--- src/rtl/gather8x4.sv ---
// Gathers eight 4-bit words into a parallel frame with valid/ready on both sides.
// Optional early-flush with PAD fill is compiled in when GATHER8X4_FLUSH_EN is defined.
module gather8x4 #(
  parameter logic [3:0] PAD = 4'hF
) (
  input  logic       CLK,
  input  logic       ASYNCRESETN,
  input  logic [3:0] in_data,
  input  logic       in_valid,
  output logic       in_ready,
  output logic [3:0] O0,
  output logic [3:0] O1,
  output logic [3:0] O2,
  output logic [3:0] O3,
  output logic [3:0] O4,
  output logic [3:0] O5,
  output logic [3:0] O6,
  output logic [3:0] O7,
  output logic       out_valid,
`ifdef GATHER8X4_FLUSH_EN
  input  logic       flush,
`endif
  input  logic       out_ready
);

  typedef enum logic {FILL, HOLD} state_t;

  state_t     state_q, state_d;
  logic [2:0] cnt_q, cnt_d;
  logic [3:0] slot_q [8];
  logic [3:0] slot_d [8];
  logic       in_xfer, out_xfer;

  assign out_valid = (state_q == HOLD);
  assign in_ready  = (state_q == FILL) | out_ready;
  assign in_xfer   = in_valid & in_ready;
  assign out_xfer  = out_valid & out_ready;

  assign O0 = slot_q[0];
  assign O1 = slot_q[1];
  assign O2 = slot_q[2];
  assign O3 = slot_q[3];
  assign O4 = slot_q[4];
  assign O5 = slot_q[5];
  assign O6 = slot_q[6];
  assign O7 = slot_q[7];

  always_comb begin
    state_d = state_q;
    cnt_d   = cnt_q;
    slot_d  = slot_q;
    case (state_q)
      FILL: begin
        if (in_xfer) begin
          slot_d[cnt_q] = in_data;
          cnt_d         = cnt_q + 3'd1;
          if (cnt_q == 3'd7) state_d = HOLD;
        end
`ifdef GATHER8X4_FLUSH_EN
        // Flush sees the post-transfer count; an eighth-word edge already completed.
        if (flush && (state_d == FILL) && (cnt_d != 3'd0)) begin
          for (int unsigned i = 0; i < 8; i++) begin
            if (3'(i) >= cnt_d) slot_d[i] = PAD;
          end
          cnt_d   = 3'd0;
          state_d = HOLD;
        end
`endif
      end
      HOLD: begin
        if (out_xfer) begin
          state_d = FILL;
          cnt_d   = 3'd0;
          if (in_xfer) begin
            slot_d[0] = in_data;
            cnt_d     = 3'd1;
          end
        end
      end
      default: state_d = FILL;
    endcase
  end

  always_ff @(posedge CLK or negedge ASYNCRESETN) begin
    if (!ASYNCRESETN) begin
      state_q <= FILL;
      cnt_q   <= '0;
      for (int unsigned i = 0; i < 8; i++) slot_q[i] <= '0;
    end else begin
      state_q <= state_d;
      cnt_q   <= cnt_d;
      for (int unsigned i = 0; i < 8; i++) slot_q[i] <= slot_d[i];
    end
  end

endmodule

--- config.mk ---
export PLATFORM = ihp-sg13g2
export DESIGN_NAME = gather8x4
export DESIGN_NICKNAME = d
export VERILOG_FILES = /design/src/rtl/gather8x4.sv
export SDC_FILE = /design/constraint.sdc
export NUM_CORES = 1
export LEC_CHECK = 0
export BUFFER_PORTS_ARGS = -buffer_cell sg13g2_buf_4
export CAP_MARGIN = 40
export CORE_MARGIN = 25
export CORE_UTILIZATION = 52
export DETAILED_ROUTE_END_ITERATION = 7
export PLACE_DENSITY = 0.81
export REMOVE_ABC_BUFFERS = 1
export SYNTH_ARGS = -nofsm -noshare
export SYNTH_HDL_FRONTEND = slang
export SYNTH_SLANG_ARGS = --single-unit
export TNS_END_PERCENT = 1
--- constraint.sdc ---
create_clock -name CLK -period 1.3 [get_ports CLK]
set_clock_uncertainty 0.2 [all_clocks]
set_input_delay 0.13 -clock CLK [delete_from_list [all_inputs] [get_ports CLK]]
set_output_delay 0.13 -clock CLK [all_outputs]
set_load 0.02 [all_outputs]
======== After elaboration in Yosys (flattened, before gate mapping) ========
Index checks and enable logic that the tools add are counted.
storage, ports and cells
  input port bits ......................... 8
  output and inout port bits .............. 34
  flip-flop bits (word level) ............. 36
cells by class
  equal/unequal tests ..................... 4
  multiplexer cells ....................... 15
  magnitude comparators ................... 2
  $add $sub $neg .......................... 1
  reductions and logical operators ........ 4
  bitwise gates (word level) .............. 5
operator list
  kind                                                                   count
  32-bit bitwise mux                                                     1
  32-bit two-way mux                                                     1
  4-bit demux with 3-bit select                                          1
  4-bit two-way mux                                                      3
  4-bit one-hot mux with 2 select lines                                  1
  3-bit two-way mux                                                      2
  3-bit one-hot mux with 2 select lines                                  1
  4-bit >= comparator (second input constant)                            1
  4-bit by 1-bit < comparator with 1-bit output (second input constant)  1
  1-bit two-way mux                                                      4
  2-bit by 1-bit != test with 1-bit output (second input constant)       2
  3-bit NOT with 4-bit output                                            1
  2-bit AND reduction                                                    2
  3-bit by 1-bit adder with 3-bit output (second input constant)         1
  3-bit equality test (second input constant)                            1
  3-bit AND reduction                                                    1
  1-bit bitwise AND                                                      2
  2-bit != test (second input constant)                                  1
  1-bit one-hot mux with 2 select lines                                  1
  1-bit logical AND                                                      1
  1-bit NOT                                                              1
  1-bit bitwise OR                                                       1

======== Longest topological paths before layout ========
Gate-level depths: netlist of the first run.
  word-level depth ........................ 8
  depth in mapped cells ................... 4
  mapped depth without buffers ............ 3

======== Worst setup path before layout of the first run ========
OpenSTA, ideal clock, no wires.
  path kind ............................... register to register
  start ................................... register state_q, in the netlist out_valid
  end ..................................... register slot_q (netlist bit O2[0])
  required time ........................... 978 ps
  buffers on the path ..................... 1
  cell stages (with the launch flop) ...... 5
  slack ................................... 86 ps
  arrival ................................. 892 ps
  clock period less this slack ............ 1214 ps
  cells stage by stage .................... dfrbpq_1 > buf_16 > nand2b_2 > nor4_2 > mux2_1
between the ends
  longest elaborated chain between the ends .. 4
RTL lines
  item                             RTL line  RTL
  from (decl)                      28        state_t state_q, state_d;
  from (signal assigned)           90        state_q <= state_d;
  1-bit NOT (no line) *            n/a
  1-bit bitwise OR                 35        assign in_ready = (state_q == FILL) | out_ready;
  1-bit bitwise AND                36        assign in_xfer = in_valid & in_ready;
  2-bit AND reduction (no line) *  n/a
  to (decl)                        30        logic [3:0] slot_q [8];
Mark *: on every way between the ends. The rest lies on a longest branch, timed or not.
A chain may end at the register's enable or synchronous reset.

======== Worst setup path after layout of the first run ========
  start ................................... register cnt_q[0]
  end ..................................... register slot_q (netlist bit O1[3])
between the ends
  longest elaborated chain between the ends .. 6
RTL lines
  item                                                                                                               RTL line  RTL
  from (decl)                                                                                                        29        logic [2:0] cnt_q, cnt_d;
  from (signal assigned)                                                                                             91        cnt_q <= cnt_d;
  3-bit NOT with 4-bit output (implied by the code) *                                                                55        slot_d[cnt_q] = in_data;
  4-bit >= comparator (implied by the code) / 4-bit by 1-bit < comparator with 1-bit output (equally long branches)  55
  1-bit logical AND (implied by the code)                                                                            55
  4-bit two-way mux (implied by the code)                                                                            55
  4-bit demux with 3-bit select *                                                                                    55
  32-bit bitwise mux *                                                                                               55
Marks and branches as above.

==> qor.csv, run 1 <==
stage;metric;value;unit
clock_tree;clock latency on the worst-skew pair;0.22;ns
place;RePlAce Congestion;0.491;
min_path;WHS Path Cells;4;
place;placed wire-length estimate;4.11;mm
floorplanning;Core ar.;4870;µm²
worst_setup_path;critical path's slowest cell;nor4_2;
sta;period utilization;93.8;%
clock_tree;CTS Sinks;36;
yosys;most frequent cell after synthesis;dfrbpq_1;
worst_setup_path;setup slack, reg-to-reg;0.08;ns
sta;Pins Over Slew Limit;0;
clock_tree;H-tree depth;3;
drt;Metal4 wire len;78;µm
power;Max VDD drop;10100;µV
yosys;ranking of synthesized cells by area;dfrbpq_1 65%, mux2_1 22%, buf_16 1.7%, nor4_2 1.6%, nor3_2 1.2%;
drt;Initial DRT Pass Iterations;4;
sta;max-fanout violation count;0;
final_layout;NumNets Final;172;
worst_setup_path;critical path required time;1.20;ns
yosys;library cells used by synthesis;20;
clock_tree;clk slew on worst S/H paths;0.04;ns
drt;DRT antenna net count;0;
grt;GRT overflow;0;
min_path;HP Start;in_valid;
yosys;sequential-to-total area share from yosys stat;65.5;%
grt;largest net degree at the start of global routing;9;
drt;# DRC;0;
power;LEAKAGE;113;nW
yosys;cell taking the most area after synthesis;dfrbpq_1;
final_layout;post-route cell area;3590;µm²
job;max-cap violations;0;
drt;Top Layer Used;Metal4;
worst_setup_path;sequence of cells on the critical path;nand2_1 > nor4_2 > mux2_1;
yosys;Synth Flop Type;dfrbpq_1;
yosys;Post-Syn Area;2690;µm²
worst_setup_path;CP Capture Type;flop;
worst_setup_path;highest cell delay on the worst timing path;0.25;ns
worst_setup_path;critical path class;reg -> reg;
final_layout;# fillers;185;
floorplanning;Tapcell Cnt;0;
drt;Routed WL;5.41;mm
drt;Metal2 WL;3.26;mm
clock_tree;Root Driver;buf_4;
final_layout;share of cells above drive strength 1;34.3;%
final_layout;area of the multi-input gates;878;µm²
worst_setup_path;startpoint types;flop;
clock_tree;Longest Clk Path Bufs;2;
yosys;Syn Area/Cell;28.0;µm²
grt;initial antenna violation count;0;
grt;first-pass GRT wire length;7.86;mm
floorplanning;Die H;122;µm
grt;number of global-route vias before repair;1040;
min_path;WHS Endpoint;O2[0];
yosys;Synth Register Bits;36;
floorplanning;Initial Utilization;55.3;%
drt;vias per std cell;5.86;
worst_setup_path;cells on worst reg2reg path;3;
final_layout;# diodes;0;
yosys;yosys warns;1;
worst_setup_path;cell family with most CP delay;simple AND/OR/NAND/NOR gates;
power;pwr dens;1260;nW/µm²
worst_setup_path;WP buf/inv;0;
floorplanning;# rows;18;
sta;Tightest Pin Transition;0.265;ns
worst_setup_path;CP Max Fanout;6;
yosys;synth cell count leaders;36 x dfrbpq_1, 32 x mux2_1, 4 x nor2_1;
run_status;outcome;completed;
sta;Hold Vio Cnt, Final;0;
worst_setup_path;critical path arrival;1.12;ns
sta;Worst slew margin;89.4;%
worst_setup_path;r2r endpoint;O1[3];
worst_setup_path;RR Startpoint;cnt_q[0];
clock_tree;CTS resizes;0;
sta;Setup TNS;0;ns
yosys;post-synth top area share;65.5;%
drt;per-cell routed wire length;32.6;µm
place;area post-placement;3300;µm²
floorplanning;die area;14900;µm²
drt;vias;973;
min_path;Worst Hold Class;in -> reg;
floorplanning;die width;122;µm
sta;final setup fails;0;
sta;RSZ-0062 raised after global routing;no;
grt;GR Util All Layers;5.24;%
sta;fin crit period;1.22;ns
clock_tree;TritonCTS buffer count;9;
final_layout;Area Overhead vs Synth;33.4;%
place;port bufs;41;
yosys;Synth Instances;96;
floorplanning;io pins;42;
final_layout;register area;1760;µm²
drt;drt first-iter violations;94;
drt;WL Metal3;2.07;mm
clock_tree;CTS tree;done;
sta;fmax;820;MHz
worst_setup_path;CP Depth;3;
==> worst min-delay path, delay by kind of cell <==
family	cells	cell delay, ns
muxes	1	0.10
buffers and inverters	2	0.12
and+or+nand+nor	1	0.07
==> placed cells by master, fill, tap and decap left out <==
master,synthesis,final
nand2_1,2,2
or2_2,1,1
a21o_1,2,2
nand2b_2,1,1
nor4_2,2,2
buf_4,0,50
and2_1,1,1
nand3b_1,2,2
o21ai_1,2,2
inv_1,1,5
dfrbpq_1,36,36
mux2_1,32,32
nand2b_1,1,1
nor3_1,2,2
nor2_1,4,4
buf_2,0,1
buf_1,0,8
or4_1,1,1
nor3_2,2,2
nand3_1,1,1
a21oi_1,1,1
xor2_1,1,1
dlygate4sd3_1,0,8
==> stage by stage <==
stage                     util, %  std cells  worst slack (ns)  power, W  hold slack, ns
after floorplan                 -         95             0.100   0.00320          0.0270
after global routing         73.8        166           0.00380   0.00472          0.0745
after global placement       67.8        144             0.114   0.00397           0.111
final                        73.8        166            0.0800   0.00452          0.0566
after detailed placement     67.8        144            0.0914   0.00402           0.113
after CTS                    73.6        165            0.0382   0.00455          0.0508
==> cell type report <==
type | count | area share [%]
flip-flops and latches | 36 | 49.1
multi-input cells | 58 | 24.4
inverters | 1 | 0.152
repair buffers | 58 | 22.1
clock buffers | 9 | 3.64
clock inverters | 4 | 0.606
==> registers in the layout, indices dropped and copies added (netlist names) <==
| signal | count |
|---|---|
| O0 | 4 |
| O1 | 4 |
| O2 | 4 |
| O3 | 4 |
| O4 | 4 |
| O5 | 4 |
| O6 | 4 |
| O7 | 4 |
| cnt_q | 3 |
| out_valid | 1 |
==> power breakdown <==
group,internal (W),switching (W)
clock,0.000262,0.000250
combinational,0.000863,0.000651
sequential,0.00224,0.000245
total,0.00337,0.00115
==> worst max-delay path by stage <==
stage | start | endpoint | slack, ns
after floorplan | out_valid | O2[0] | 0.10
after global placement | cnt_q[0] | O1[3] | 0.11
after detailed placement | cnt_q[0] | O1[3] | 0.09
after CTS | cnt_q[2] | out_valid | 0.04
after global routing | cnt_q[0] | O1[1] | 0.004
final | cnt_q[0] | O1[3] | 0.08
==> cell families (layout without fill, tap and decap cells) <==
family,count (synthesis),after routing,synth area share (%)
AO/OA/AOI/OAI,5,5,1.95
XOR/XNOR,1,1,0.539
buffers and inverters,2,72,1.89
flip-flops,36,36,65.5
multiplexers,32,32,21.6
AND/OR/NAND/NOR,20,20,8.56
==> metal layers <==
| metal | vias up | global-route usage, % |
|---|---|---|
| Metal5 | - | 0 |
| Metal4 | 0 | 0 |
| Metal3 | 13 | 7.07 |
| Metal2 | 447 | 14.8 |
| Metal1 | 513 | - |
==> what timing repair did <==
action                                 4_1_cts  5_1_grt
endpoints found under the hold margin       36        0
setup endpoints to repair                    0        1
setup buffers                                0        1
hold buffers                                 8        0
Power figures use the tool's default switching activity.
==> run 2: changes to the inputs <==
--- a/config.mk
+++ b/config.mk
@@ -11,6 +11,7 @@
 export CORE_UTILIZATION = 52
 export DETAILED_ROUTE_END_ITERATION = 7
 export PLACE_DENSITY = 0.81
+export RECOVER_POWER = 25
 export REMOVE_ABC_BUFFERS = 1
 export SYNTH_ARGS = -nofsm -noshare
 export SYNTH_HDL_FRONTEND = slang
==> run 2 against run 1 <==
Die area unchanged. Sequential power about the same. First-iteration DRC count fell by 15%. Final cell count unchanged. Count of clock-buffer cells in the layout stayed put. Sequential share of layout area is 2.3 points higher. Maximum frequency shrank 0.27%. Via count up 2.0%. Critical path type unchanged.
==> qor.csv, run 2 (synthesis gave the netlist of run 1 again) <==
stage;metric;value;unit;change
run_status;outcome;completed;;unchanged
worst_setup_path;CP Max Fanout;6;;unchanged
clock_tree;Root Driver;buf_4;;unchanged
sta;RSZ-0062 raised after global routing;no;;unchanged
sta;Pins Over Slew Limit;0;;unchanged
sta;max-fanout violation count;0;;unchanged
clock_tree;CTS Sinks;36;;unchanged
grt;GR Util All Layers;5.24;%;unchanged
worst_setup_path;CP Capture Type;flop;;unchanged
clock_tree;clock latency on the worst-skew pair;0.22;ns;about the same
sta;fin crit period;1.22;ns;about the same
drt;Initial DRT Pass Iterations;4;;unchanged
floorplanning;Die H;122;µm;unchanged
drt;DRT antenna net count;0;;unchanged
final_layout;commonest non-fill, non-tap cell in the layout;dfrbpq_1;;was buf_4
worst_setup_path;WP buf/inv;1;;was 0
sta;final setup fails;0;;unchanged
floorplanning;# rows;18;;unchanged
worst_setup_path;critical path arrival;1.11;ns;was 1.12 ns
sta;fmax;817;MHz;was 820 MHz
floorplanning;io pins;42;;unchanged
drt;Routed WL;5.42;mm;was 5.41 mm
grt;largest net degree at the start of global routing;9;;unchanged
grt;Metal2 GRT Util;14.8;%;unchanged
grt;GR Layer Usage Metal4;0;%;unchanged
drt;drt first-iter violations;80;;was 94
sta;Setup TNS;0;ns;unchanged
floorplanning;die area;14900;µm²;unchanged
floorplanning;Core ar.;4870;µm²;unchanged
place;port bufs;41;;unchanged
worst_setup_path;cell family with most CP delay;buffers and inverters;;was simple AND/OR/NAND/NOR gates
worst_setup_path;highest cell delay on the worst timing path;0.42;ns;was 0.25 ns
sta;Worst slew margin;89.4;%;about the same
drt;per-cell routed wire length;32.6;µm;about the same
final_layout;most frequent cells in the layout;36 x dfrbpq_1, 32 x mux2_1, 30 x buf_1;;was 50 x buf_4, 36 x dfrbpq_1, 32 x mux2_1
sta;Hold Vio Cnt, Final;0;;unchanged
final_layout;NumNets Final;172;;unchanged
floorplanning;Initial Utilization;55.3;%;unchanged
worst_setup_path;critical path class;reg -> reg;;unchanged
final_layout;Area Overhead vs Synth;27.5;%;was 33.4%
worst_setup_path;sequence of cells on the critical path;nand3_1 > dlygate4sd3_1 > o21ai_1;;was nand2_1 > nor4_2 > mux2_1
sta;Tightest Pin Transition;0.265;ns;about the same
worst_setup_path;startpoint types;flop;;unchanged
floorplanning;Tapcell Cnt;0;;unchanged
sta;period utilization;94.1;%;was 93.8%
min_path;Worst Hold Class;in -> reg;;unchanged
power;Max VDD drop;7670;µV;was 10100 µV
grt;GRT overflow;0;;unchanged
clock_tree;Longest Clk Path Bufs;2;;unchanged
final_layout;share of cells above drive strength 1;21.1;%;was 34.3%
grt;initial antenna violation count;0;;unchanged
worst_setup_path;critical path's slowest cell;dlygate4sd3_1;;was nor4_2
drt;vias per std cell;5.98;;was 5.86
grt;first-pass GRT wire length;7.86;mm;unchanged
drt;# DRC;0;;unchanged
power;pwr dens;1250;nW/µm²;was 1260 nW/µm²
clock_tree;H-tree depth;3;;unchanged
final_layout;# diodes;0;;unchanged
clock_tree;CTS tree;done;;unchanged
grt;GRT Metal3 Usage;7.07;%;unchanged
drt;vias;992;;was 973
grt;number of global-route vias before repair;1040;;unchanged
power;LEAKAGE;118;nW;was 113 nW
place;Place WS;0.0914;ns;unchanged
grt;most used routing layer;Metal2;;unchanged
clock_tree;TritonCTS buffer count;9;;unchanged
sta;setup ws final;0.0767;ns;was 0.0800 ns
floorplanning;die width;122;µm;unchanged
clock_tree;CTS resizes;0;;unchanged
worst_setup_path;critical path required time;1.18;ns;was 1.20 ns
clock_tree;clk slew on worst S/H paths;0.04;ns;about the same
place;placed wire-length estimate;4.11;mm;unchanged
place;RePlAce Congestion;0.491;;unchanged
job;max-cap violations;0;;unchanged
final_layout;# fillers;199;;was 185
[run 2: cell count changes in the layout (fill, tap and decap cells not counted)]
cell,previous run,this run
buf_1,8,30
buf_4,50,28
[run 2: cell type report]
| cell class | count | area (µm²) | area share (%) |
|---|---|---|---|
| Inverter | 1 | 5.44 | 0.159 |
| Sequential cell | 36 | 1760 | 51.4 |
| Timing Repair Buffer | 58 | 633 | 18.4 |
| Clock buffer | 9 | 131 | 3.81 |
| Clock inverter | 4 | 21.8 | 0.634 |
| Multi-Input combinational cell | 58 | 878 | 25.6 |
[run 2: where the power goes]
part / switching [W] / internal (W) / total [W]
logic: 0.000648 / 0.000669 / 0.00132
registers: 0.000226 / 0.00224 / 0.00247
clock network: 0.000252 / 0.000263 / 0.000515
[run 2: final timing paths]
| path | startpoint | end | slack, ns | cells after the start |
|---|---|---|---|---|
| setup / recovery | cnt_q[2] | out_valid | 0.08 | 3 |
| hold / removal | in_valid | O2[0] | 0.06 | 4 |
| setup reg to reg | cnt_q[2] | out_valid | 0.08 | 3 |
| hold reg to reg | O7[0] | O7[0] | 0.12 | 1 |
| max in group asynchronous | ASYNCRESETN | O2[0] | 0.28 | 3 |
| min in group asynchronous | ASYNCRESETN | cnt_q[2] | 0.33 | 2 |
[run 2: routing by layer]
layer   vias to the layer above  routed length (µm)
Metal1                      514                   -
Metal2                      461                3220
Metal3                       17                2070
Metal4                        0                 128
Metal5                        -                   0
[run 2: worst min-delay path, stage by stage]
cell	delay [ns]
buf_4	0.07
inv_1	0.05
nor4_2	0.07
mux2_1	0.10
[run 2: through the flow]
stage                     area, µm²  hold slack (ns)  instances  power, W  utilization [%]
after global routing           3430           0.0745        166   0.00450             70.5
final                          3430           0.0564        166   0.00430             70.5
after floorplan                2650           0.0270         95   0.00320                -
after global placement         3300            0.111        144   0.00397             67.8
after CTS                      3580           0.0508        165   0.00455             73.6
after detailed placement       3300            0.113        144   0.00402             67.8
[run 2: repair_timing]
action / 4_1_cts / 5_1_grt
hold endpoints to repair: 36 / 0
endpoints found under the setup margin: 0 / 1
setup buffers: 0 / 1
hold buffers: 8 / 0
==> run 3: changes to the inputs <==
--- a/config.mk
+++ b/config.mk
@@ -5,12 +5,13 @@
 export SDC_FILE = /design/constraint.sdc
 export NUM_CORES = 1
 export LEC_CHECK = 0
+export ABC_AREA = 1
 export BUFFER_PORTS_ARGS = -buffer_cell sg13g2_buf_4
 export CAP_MARGIN = 40
 export CORE_MARGIN = 25
 export CORE_UTILIZATION = 52
 export DETAILED_ROUTE_END_ITERATION = 7
-export PLACE_DENSITY = 0.81
+export PLACE_DENSITY = 0.8
 export RECOVER_POWER = 25
 export REMOVE_ABC_BUFFERS = 1
 export SYNTH_ARGS = -nofsm -noshare
==> run 3 against run 2 <==
Final cell count grew 34%. Sequential share of layout area shrank 0.91 points. Global-route usage grew 0.32 points.
==> qor.csv, run 3 <==
stage;metric;value;unit;change
drt;Routed WL;5.93;mm;was 5.42 mm
yosys;library cells used by synthesis;16;;was 20
floorplanning;Tapcell Cnt;0;;unchanged
yosys;cell taking the most area after synthesis;dfrbpq_1;;unchanged
sta;hold slack;0.0919;ns;was 0.0564 ns
worst_setup_path;highest cell delay on the worst timing path;0.35;ns;was 0.42 ns
sta;Worst slew margin;89.0;%;was 89.4%
grt;GR Util All Layers;5.55;%;was 5.24%
worst_setup_path;CP Max Fanout;8;;was 6
worst_setup_path;setup slack, reg-to-reg;0.15;ns;was 0.08 ns
sta;Pins Over Slew Limit;0;;unchanged
yosys;Synth Instances;156;;was 96
worst_setup_path;r2r endpoint;O1[0];;was out_valid
floorplanning;Initial Utilization;56.2;%;was 55.3%
place;placed wire-length estimate;4.47;mm;was 4.11 mm
min_path;Worst Hold Class;reg -> reg;;was in -> reg
worst_setup_path;CP Depth;6;;was 3
clock_tree;TritonCTS buffer count;9;;unchanged
place;RePlAce Congestion;0.522;;was 0.491
final_layout;most frequent cells in the layout;51 x nand2_1, 36 x dfrbpq_1, 30 x buf_1;;was 36 x dfrbpq_1, 32 x mux2_1, 30 x buf_1
place;port bufs;41;;unchanged
sta;fmax;812;MHz;was 817 MHz
yosys;Synth Flop Type;dfrbpq_1;;unchanged
clock_tree;Setup Fix Bufs, Post-CTS;0;;unchanged
power;LEAKAGE;113;nW;was 118 nW
sta;Hold Vio Cnt, Final;0;;unchanged
place;Place WS;0.168;ns;was 0.0914 ns
job;max-cap violations;0;;unchanged
place;area post-placement;3390;µm²;was 3300 µm²
drt;Metal4 wire len;76;µm;was 128 µm
sta;setup ws final;0.0685;ns;was 0.0767 ns
worst_setup_path;startpoint types;primary input;;was flop
worst_setup_path;critical path class;in -> reg;;was reg -> reg
clock_tree;clk slew on worst S/H paths;0.04;ns;about the same
grt;first-pass GRT wire length;9.08;mm;was 7.86 mm
floorplanning;# rows;18;;unchanged
final_layout;# fillers;215;;was 199
drt;vias;1309;;was 992
min_path;WHS Path Cells;2;;was 4
yosys;ranking of synthesized cells by area;dfrbpq_1 64%, nand2_1 13%, o21ai_1 7.9%, nand3_1 3.0%, nand2_2 2.8%;;was dfrbpq_1 65%, mux2_1 22%, buf_16 1.7%, nor4_2 1.6%, nor3_2 1.2%
worst_setup_path;WP buf/inv;3;;was 1
clock_tree;clock latency on the worst-skew pair;0.22;ns;about the same
yosys;synth cell count leaders;51 x nand2_1, 36 x dfrbpq_1, 24 x o21ai_1, 12 x inv_1, 9 x nand3_1;;was 36 x dfrbpq_1, 32 x mux2_1, 4 x nor2_1
run_status;outcome;completed;;unchanged
min_path;WHS Endpoint;O2[3];;was O2[0]
final_layout;post-route cell area;3490;µm²;was 3430 µm²
final_layout;commonest non-fill, non-tap cell in the layout;nand2_1;;was dfrbpq_1
clock_tree;CTS Sinks;36;;unchanged
power;Power Total;0.00413;W;was 0.00430 W
worst_setup_path;critical path arrival;1.10;ns;was 1.11 ns
drt;WL Metal3;2.68;mm;was 2.07 mm
clock_tree;Hold-fix buffers, CTS;7;;was 8
drt;Initial DRT Pass Iterations;4;;unchanged
yosys;yosys warns;1;;unchanged
grt;initial antenna violation count;0;;unchanged
worst_setup_path;sequence of cells on the critical path;dlygate4sd3_1 > buf_4 > inv_2 > nor2_2 > nand3_1 > o21ai_1;;was nand3_1 > dlygate4sd3_1 > o21ai_1
clock_tree;Longest Clk Path Bufs;2;;unchanged
sta;Setup TNS;0;ns;unchanged
final_layout;Area Overhead vs Synth;27.0;%;was 27.5%
clock_tree;CTS resizes;0;;unchanged
floorplanning;io pins;42;;unchanged
worst_setup_path;critical path's slowest cell;dlygate4sd3_1;;unchanged
grt;largest net degree at the start of global routing;9;;unchanged
worst_setup_path;RR Startpoint;out_valid;;was cnt_q[2]
grt;number of global-route vias before repair;1317;;was 1040
drt;DRT antenna net count;0;;unchanged
floorplanning;die width;123;µm;was 122 µm
yosys;sequential-to-total area share from yosys stat;64.1;%;was 65.5%
worst_setup_path;cells on worst reg2reg path;3;;unchanged
yosys;Syn Area/Cell;17.6;µm²;was 28.0 µm²
floorplanning;Core ar.;4900;µm²;was 4870 µm²
worst_setup_path;cell family with most CP delay;buffers and inverters;;unchanged
drt;drt first-iter violations;126;;was 80
clock_tree;CTS tree;done;;unchanged
sta;RSZ-0062 raised after global routing;no;;unchanged
yosys;most frequent cell after synthesis;nand2_1;;was dfrbpq_1
yosys;Synth Register Bits;36;;unchanged
drt;vias per std cell;5.87;;was 5.98
clock_tree;H-tree depth;3;;unchanged
yosys;post-synth top area share;64.1;%;was 65.5%
sta;max-fanout violation count;0;;unchanged
clock_tree;Root Driver;buf_4;;unchanged
power;Max VDD drop;8020;µV;was 7670 µV
sta;final setup fails;0;;unchanged
final_layout;# diodes;0;;unchanged
min_path;HP Start;O2[3];;was in_valid
yosys;Post-Syn Area;2750;µm²;was 2690 µm²
floorplanning;die area;15100;µm²;was 14900 µm²
final_layout;NumNets Final;229;;was 172
grt;GRT overflow;0;;unchanged
drt;# DRC;0;;unchanged
sta;period utilization;94.7;%;was 94.1%
power;pwr dens;1180;nW/µm²;was 1250 nW/µm²
floorplanning;Die H;123;µm;was 122 µm
sta;fin crit period;1.23;ns;was 1.22 ns
worst_setup_path;CP Capture Type;flop;;unchanged
worst_setup_path;critical path required time;1.17;ns;was 1.18 ns
drt;per-cell routed wire length;26.6;µm;was 32.6 µm
drt;Metal2 WL;3.18;mm;was 3.22 mm
final_layout;share of cells above drive strength 1;20.2;%;was 21.1%
sta;Tightest Pin Transition;0.276;ns;was 0.265 ns
[run 3: changes by cell type after synthesis, moves of 2 or more]
cell      previous run  this run
nor2_2               0         4
mux2_1              32         0
nand3b_1             2         0
nor3_1               2         0
a21o_1               2         0
nand2_1              2        51
nor2_1               4         2
inv_2                0         2
inv_1                1        12
nand2_2              0         7
nand3_1              1         9
nor4_2               2         0
buf_2                0         2
o21ai_1              2        24
[run 3: where the power goes]
group,switching [W],internal (W),total [W]
clock,0.000258,0.000263,0.000520
sequential,0.000214,0.00218,0.00239
combinational,0.000745,0.000467,0.00121
[run 3: through the flow]
step,cells,utilization [%]
2_1_floorplan,154,-
3_3_place_gp,203,69.1
3_5_place_dp,203,69.1
4_1_cts,223,74.6
5_1_grt,223,71.3
6_report,223,71.3
[run 3: area by class of cell]
class,count,area (µm²),area share [%]
Inverter,15,90.7,2.60
Multi-Input combinational cell,103,880,25.2
Timing Repair Buffer,56,608,17.4
Clock inverter,4,21.8,0.623
Sequential cell,36,1760,50.5
Clock buffer,9,131,3.74
[run 3: worst register-to-register path: stages, from the launching register on]
cell      delay [ns]
dfrbpq_1        0.27
nor2_2          0.10
nand3_1         0.25
o21ai_1         0.18
[run 3: worst max path at each step]
| stage | start | endpoint | slack (ns) |
|---|---|---|---|
| floorplan | out_valid | O1[0] | 0.28 |
| global route | out_ready | O0[1] | 0.02 |
| CTS | out_ready | O0[1] | 0.09 |
| finish | in_valid | O1[0] | 0.07 |
| detailed placement | out_valid | O0[1] | 0.17 |
| global placement | out_valid | O0[1] | 0.23 |
[run 3: cells by family (layout without fill, tap and decap cells)]
family | after synthesis | in the layout | synth area share, %
compound gates | 27 | 27 | 9.10
xor+xnor | 1 | 1 | 0.527
buf+inv | 17 | 84 | 3.96
flops | 36 | 36 | 64.1
simple gates | 75 | 75 | 22.3
[run 3: routing by layer]
layer / global-route usage [%] / vias to the layer above / share of wire, %
Metal1: - / 660 / -
Metal3: 8.80 / 24 / 45
Metal4: 0 / 0 / 1.3
Metal2: 14.0 / 625 / 54
Metal5: 0 / - / 0
